===== src/rtl/bcd_to_binary_pkg.sv =====
// Shared constants and types for the three-digit BCD-to-binary converter.
// Weights are pre-sized to the accumulator width so adds need no casting.
package bcd_to_binary_pkg;

    localparam int DIGIT_W = 4;
    localparam int BIN_W   = 10;

    localparam logic [DIGIT_W-1:0] DIGIT_MAX = 4'd9;

    localparam logic [BIN_W-1:0] W100   = 10'd100;
    localparam logic [BIN_W-1:0] W10    = 10'd10;
    localparam logic [BIN_W-1:0] W1     = 10'd1;
    localparam logic [BIN_W-1:0] LIMIT8 = 10'd255;

    typedef enum logic {IDLE = 1'b0, RUN = 1'b1} state_t;

    function automatic logic any_invalid(input logic [DIGIT_W-1:0] a,
                                         input logic [DIGIT_W-1:0] b,
                                         input logic [DIGIT_W-1:0] c);
        return (a > DIGIT_MAX) || (b > DIGIT_MAX) || (c > DIGIT_MAX);
    endfunction

endpackage


===== src/rtl/bcd_to_binary_if.sv =====
// Request/result bundle between the digit-entry logic and the converter.
interface bcd_to_binary_if;
    import bcd_to_binary_pkg::*;

    logic               start;
    logic [DIGIT_W-1:0] d100;
    logic [DIGIT_W-1:0] d10;
    logic [DIGIT_W-1:0] d1;
    logic [BIN_W-1:0]   binary;
    logic               over255;
    logic               error;
    logic               busy;
    logic               done;

    modport master (output start, d100, d10, d1,
                    input  binary, over255, error, busy, done);
    modport slave  (input  start, d100, d10, d1,
                    output binary, over255, error, busy, done);
endinterface


===== src/rtl/bcd_to_binary.sv =====
// Iterative BCD-to-binary: one weighted add per clock, hundreds first,
// so a 999 request takes 27 add cycles plus the completion edge.
module bcd_to_binary
    import bcd_to_binary_pkg::*;
(
    input  logic            clock,
    input  logic            reset_n,
    bcd_to_binary_if.slave  bus
);

    state_t             r_state, w_state;
    logic [DIGIT_W-1:0] r_h, r_t, r_o, w_h, w_t, w_o;
    logic [BIN_W-1:0]   r_acc, w_acc;
    logic               r_err, w_err;
    logic [BIN_W-1:0]   r_binary, w_binary;
    logic               r_over255, w_over255;
    logic               r_error, w_error;
    logic               r_busy, w_busy;
    logic               r_done, w_done;

    always_ff @(posedge clock or negedge reset_n) begin
        if (!reset_n) begin
            r_state   <= IDLE;
            r_h       <= '0;
            r_t       <= '0;
            r_o       <= '0;
            r_acc     <= '0;
            r_err     <= 1'b0;
            r_binary  <= '0;
            r_over255 <= 1'b0;
            r_error   <= 1'b0;
            r_busy    <= 1'b0;
            r_done    <= 1'b0;
        end else begin
            r_state   <= w_state;
            r_h       <= w_h;
            r_t       <= w_t;
            r_o       <= w_o;
            r_acc     <= w_acc;
            r_err     <= w_err;
            r_binary  <= w_binary;
            r_over255 <= w_over255;
            r_error   <= w_error;
            r_busy    <= w_busy;
            r_done    <= w_done;
        end
    end

    always_comb begin
        w_state   = r_state;
        w_h       = r_h;
        w_t       = r_t;
        w_o       = r_o;
        w_acc     = r_acc;
        w_err     = r_err;
        w_binary  = r_binary;
        w_over255 = r_over255;
        w_error   = r_error;
        w_busy    = r_busy;
        w_done    = 1'b0;

        case (r_state)
            IDLE: begin
                if (bus.start) begin
                    w_state = RUN;
                    w_busy  = 1'b1;
                    w_acc   = '0;
                    // Bad digits skip straight to completion with a zero result.
                    if (any_invalid(bus.d100, bus.d10, bus.d1)) begin
                        w_h   = '0;
                        w_t   = '0;
                        w_o   = '0;
                        w_err = 1'b1;
                    end else begin
                        w_h   = bus.d100;
                        w_t   = bus.d10;
                        w_o   = bus.d1;
                        w_err = 1'b0;
                    end
                end
            end
            RUN: begin
                if (r_h != '0) begin
                    w_h   = r_h - 1'b1;
                    w_acc = r_acc + W100;
                end else if (r_t != '0) begin
                    w_t   = r_t - 1'b1;
                    w_acc = r_acc + W10;
                end else if (r_o != '0) begin
                    w_o   = r_o - 1'b1;
                    w_acc = r_acc + W1;
                end else begin
                    w_binary  = r_acc;
                    w_over255 = (r_acc > LIMIT8);
                    w_error   = r_err;
                    w_done    = 1'b1;
                    w_busy    = 1'b0;
                    w_state   = IDLE;
                end
            end
            default: w_state = IDLE;
        endcase
    end

    assign bus.binary  = r_binary;
    assign bus.over255 = r_over255;
    assign bus.error   = r_error;
    assign bus.busy    = r_busy;
    assign bus.done    = r_done;

endmodule


===== src/flat_wrapper.sv =====
// flat-port wrapper written by rule: the top's interface ports become plain ports
module bcd_to_binary_flat import bcd_to_binary_pkg::*;
  (clock, reset_n, bus_start, bus_d100, bus_d10, bus_d1, bus_binary, bus_over255, bus_error, bus_busy, bus_done);
  bcd_to_binary_if bus_i ();
  input  logic clock;
  input  logic reset_n;
  input wire logic [$bits(bus_i.start)-1:0] bus_start;
  input wire logic [$bits(bus_i.d100)-1:0] bus_d100;
  input wire logic [$bits(bus_i.d10)-1:0] bus_d10;
  input wire logic [$bits(bus_i.d1)-1:0] bus_d1;
  output wire logic [$bits(bus_i.binary)-1:0] bus_binary;
  output wire logic [$bits(bus_i.over255)-1:0] bus_over255;
  output wire logic [$bits(bus_i.error)-1:0] bus_error;
  output wire logic [$bits(bus_i.busy)-1:0] bus_busy;
  output wire logic [$bits(bus_i.done)-1:0] bus_done;
  assign bus_i.start = bus_start;
  assign bus_i.d100 = bus_d100;
  assign bus_i.d10 = bus_d10;
  assign bus_i.d1 = bus_d1;
  assign bus_binary = bus_i.binary;
  assign bus_over255 = bus_i.over255;
  assign bus_error = bus_i.error;
  assign bus_busy = bus_i.busy;
  assign bus_done = bus_i.done;
  bcd_to_binary u_core (.clock(clock), .reset_n(reset_n), .bus(bus_i));
endmodule

===== config.mk =====
export PLATFORM = ihp-sg13g2
export DESIGN_NAME = bcd_to_binary_flat
export DESIGN_NICKNAME = d
export VERILOG_FILES = /design/src/rtl/bcd_to_binary_pkg.sv /design/src/rtl/bcd_to_binary_if.sv /design/src/rtl/bcd_to_binary.sv /design/src/flat_wrapper.sv
export SDC_FILE = /design/constraint.sdc
export NUM_CORES = 1
export LEC_CHECK = 0
export BUFFER_PORTS_ARGS = -buffer_cell sg13g2_buf_2
export CORE_MARGIN = 20
export CORE_UTILIZATION = 40
export CTS_CLUSTER_SIZE = 7
export DETAILED_ROUTE_END_ITERATION = 6
export HOLD_SLACK_MARGIN = 0.1
export PLACE_DENSITY = 0.69
export REMOVE_ABC_BUFFERS = 1
export SLEW_MARGIN = 20
export SYNTH_ARGS = -nofsm -noshare
export SYNTH_HDL_FRONTEND = slang
export SYNTH_SLANG_ARGS = --single-unit

===== constraint.sdc =====
create_clock -name clock -period 1.62 [get_ports clock]
set_input_delay 0.243 -clock clock [delete_from_list [all_inputs] [get_ports clock]]
set_output_delay 0.243 -clock clock [all_outputs]
set_load 0.01 [all_outputs]

==> results.sh <==
export IMPL_power_leakage_nw=302
export IMPL_rows=24
export IMPL_total_power_w=0.00366
export IMPL_cts_tree="built"
export IMPL_vias_per_cell=6.55
export IMPL_worst_pin_slew_ns=0.265
export IMPL_vias=1730
export IMPL_clock_latency_ns=0.23
export IMPL_grt_setup_unrepaired="no"
export IMPL_cts_hold_fix_buffers=0
export IMPL_gp_congestion=0.509
export IMPL_finalSetupViolations=0
export IMPL_dpl_hpwl_um=5060
export IMPL_ys_types=30
export IMPL_wl_metal3_um=3020
export IMPL_critPathKind="register to register"
export IMPL_drive_gt1_share_pct=15.5
export IMPL_status="finished clean"
export IMPL_die_y_um=135
export IMPL_start_kind="register"
export IMPL_hold_viol=0
export IMPL_crit_fanout=8
export IMPL_wl_metal4_um=124
export IMPL_grt_overflow=0
export IMPL_grt_pass1_wl_um=10400
export IMPL_cts_buffers=9
export IMPL_synth_area_um2=3630
export IMPL_clkTransAtPathRegs_ns=0.04
export IMPL_hp_class="input pin to register"
export IMPL_cts_root_buf="buf_4"
export IMPL_min_delay_start="bus_d10[3]"
export IMPL_synth_seq_area_share_pct=51.3
export IMPL_wl_per_cell_um=24.6
export IMPL_powerDensity_nw_per_um2=896
export IMPL_slew_headroom_pct=89.4
export IMPL_grt_pass1_vias=1735
export IMPL_min_period_ns=1.43
export IMPL_critPathCaptureType="register"
export IMPL_syn_avg_cell_area_um2=17.0
export IMPL_die_w_um=135
export IMPL_drc=0
export IMPL_core_um2=8620
export IMPL_die_area_um2=18300
export IMPL_grt_start_max_net_pins=9
export IMPL_hold_ws_ns=0.181
export IMPL_portBuffers=28
export IMPL_cts_buffer_depth=2
export IMPL_track_usage_pct=5.19
export IMPL_cts_htree_levels=3
export IMPL_ys_ff_latch=38
export IMPL_drt_first_pass_iters=4
export IMPL_wl_metal2_um=3360
export IMPL_cts_setup_buffers=0
export IMPL_cp_arrival_ns=1.54
export IMPL_yosys_warnings=1
export IMPL_grt_antenna_before_repair=0
export IMPL_ant_nets=0
export IMPL_diodes=0
export IMPL_start_util_pct=42.1
export IMPL_finClkSkew_ns=0.00525
export IMPL_drv_cap=0
export IMPL_crit_start="u_core.r_o[0]$_DFFE_PN0P_"
export IMPL_fmax_mhz=700
export IMPL_synthCells=213
export IMPL_peakVddDrop_mv=10.5
export IMPL_setup_tns_ns=0
export IMPL_required_ns=1.73
export IMPL_clock_sinks=38
export IMPL_nets=279
export IMPL_drt_iter0_markers=104
export IMPL_r2r_start="u_core.r_o[0]$_DFFE_PN0P_"
export IMPL_ctsResizeCount=0
export IMPL_min_period_over_period_pct=88.2
export IMPL_n_tap_cell=0
export IMPL_ios=29
export IMPL_slew_viol_final=0
export IMPL_drv_fanout=0
export IMPL_routed_wl_um=6500
export IMPL_area_growth_pct=12.5
[per-stage QoR]
step | instances | utilization, % | worst slack, ns | cell area (um^2)
after floorplan | 202 | - | -0.425 | 3520
after global placement | 253 | 45.7 | 0.293 | 3940
after detailed placement | 253 | 45.7 | 0.217 | 3940
after CTS | 264 | 47.3 | 0.192 | 4080
after global routing | 264 | 47.3 | 0.0945 | 4080
final | 264 | 47.3 | 0.191 | 4080
[flip-flops by register name, indices dropped and copies added (netlist names), 4 cells and up]
name,count
u_core.r_t,4
u_core.r_acc,10
u_core.r_h,4
u_core.r_o,4
u_core.bus.binary,10
[cell type report]
type | count | area, um^2
sequential | 38 | 1860
inverter | 8 | 43.5
fill | 522 | 4540
clock inverter | 2 | 10.9
clock buffer | 9 | 131
multi-input combinational | 156 | 1610
timing repair buffer | 51 | 423
[per-layer routing]
| layer | track usage [%] | up-vias | share of wire, % |
|---|---|---|---|
| Metal1 | - | 910 | - |
| Metal2 | 12.7 | 788 | 52 |
| Metal3 | 8.56 | 32 | 46 |
| Metal4 | 0.0262 | 0 | 1.9 |
| Metal5 | 0 | - | 0 |
[kinds of logic after synthesis]
logic type,after synthesis,synth area share [%]
xor+xnor,1,0.400
mux,9,4.50
flops,38,51.3
buf+inv,19,4.30
compound gates,61,16.8
simple gates,85,22.7
[worst max-delay path: stages, from the launching register on]
cell and delay, ns:
dfrbpq_1 0.21, nor4_1 0.27, nand4_1 0.19, buf_1 0.17
buf_2 0.14, buf_1 0.17, mux2_1 0.17
[final timing paths]
check                                                    to  slack [ns]  cells past startpoint
max                        u_core.bus.binary[9]$_DFFE_PN0P_        0.19                      6
min                               u_core.r_t[3]$_DFFE_PN0P_        0.18                      3
max reg2reg                u_core.bus.binary[9]$_DFFE_PN0P_        0.19                      6
min reg2reg                  u_core.bus.over255$_DFFE_PN0P_        0.29                      2
max in group asynchronous  u_core.bus.binary[0]$_DFFE_PN0P_        0.95                      3
min in group asynchronous         u_core.r_h[1]$_DFFE_PN0P_        0.26                      1
[cells in the mapped netlist (all sizes together)]
master	instances	share of area (%)
inv	8	1.2
a21o	7	2.5
nand3b	2	0.70
mux2	9	4.5
or4	3	1.3
a22oi	6	1.8
nand2	18	3.6
nor4	5	2.1
nor3	7	1.8
xnor2	1	0.40
nand3	11	2.8
nor2	11	2.2
and3	3	1.1
or2	1	0.25
and4	1	0.40
o21ai	26	6.5
a21oi	18	4.5
nor2b	1	0.25
nand2b	1	0.25
and2	10	2.5
dfrbpq	38	51
buf	11	3.1
a221oi	4	1.6
or3	6	2.1
nand4	5	1.5
[cell usage in the layout (no fill, tap or decap), drive strengths merged]
cell	Yosys	routed
nand3	11	11
nor4	5	5
or2	1	1
a221oi	4	4
or3	6	6
nand4	5	5
a22oi	6	6
nor2	11	11
nand2b	1	1
inv	8	10
a21o	7	7
and2	10	10
o21ai	26	26
nor2b	1	1
and4	1	1
nand3b	2	2
a21oi	18	18
xnor2	1	1
buf	11	60
or4	3	3
and3	3	3
mux2	9	9
nor3	7	7
dfrbpq	38	38
nand2	18	18
[power by group]
group          switching (W)  internal (W)
clock network       0.000209      0.000207
logic               0.000618      0.000559
registers           0.000239       0.00182
(Power assumes the default switching activity.)
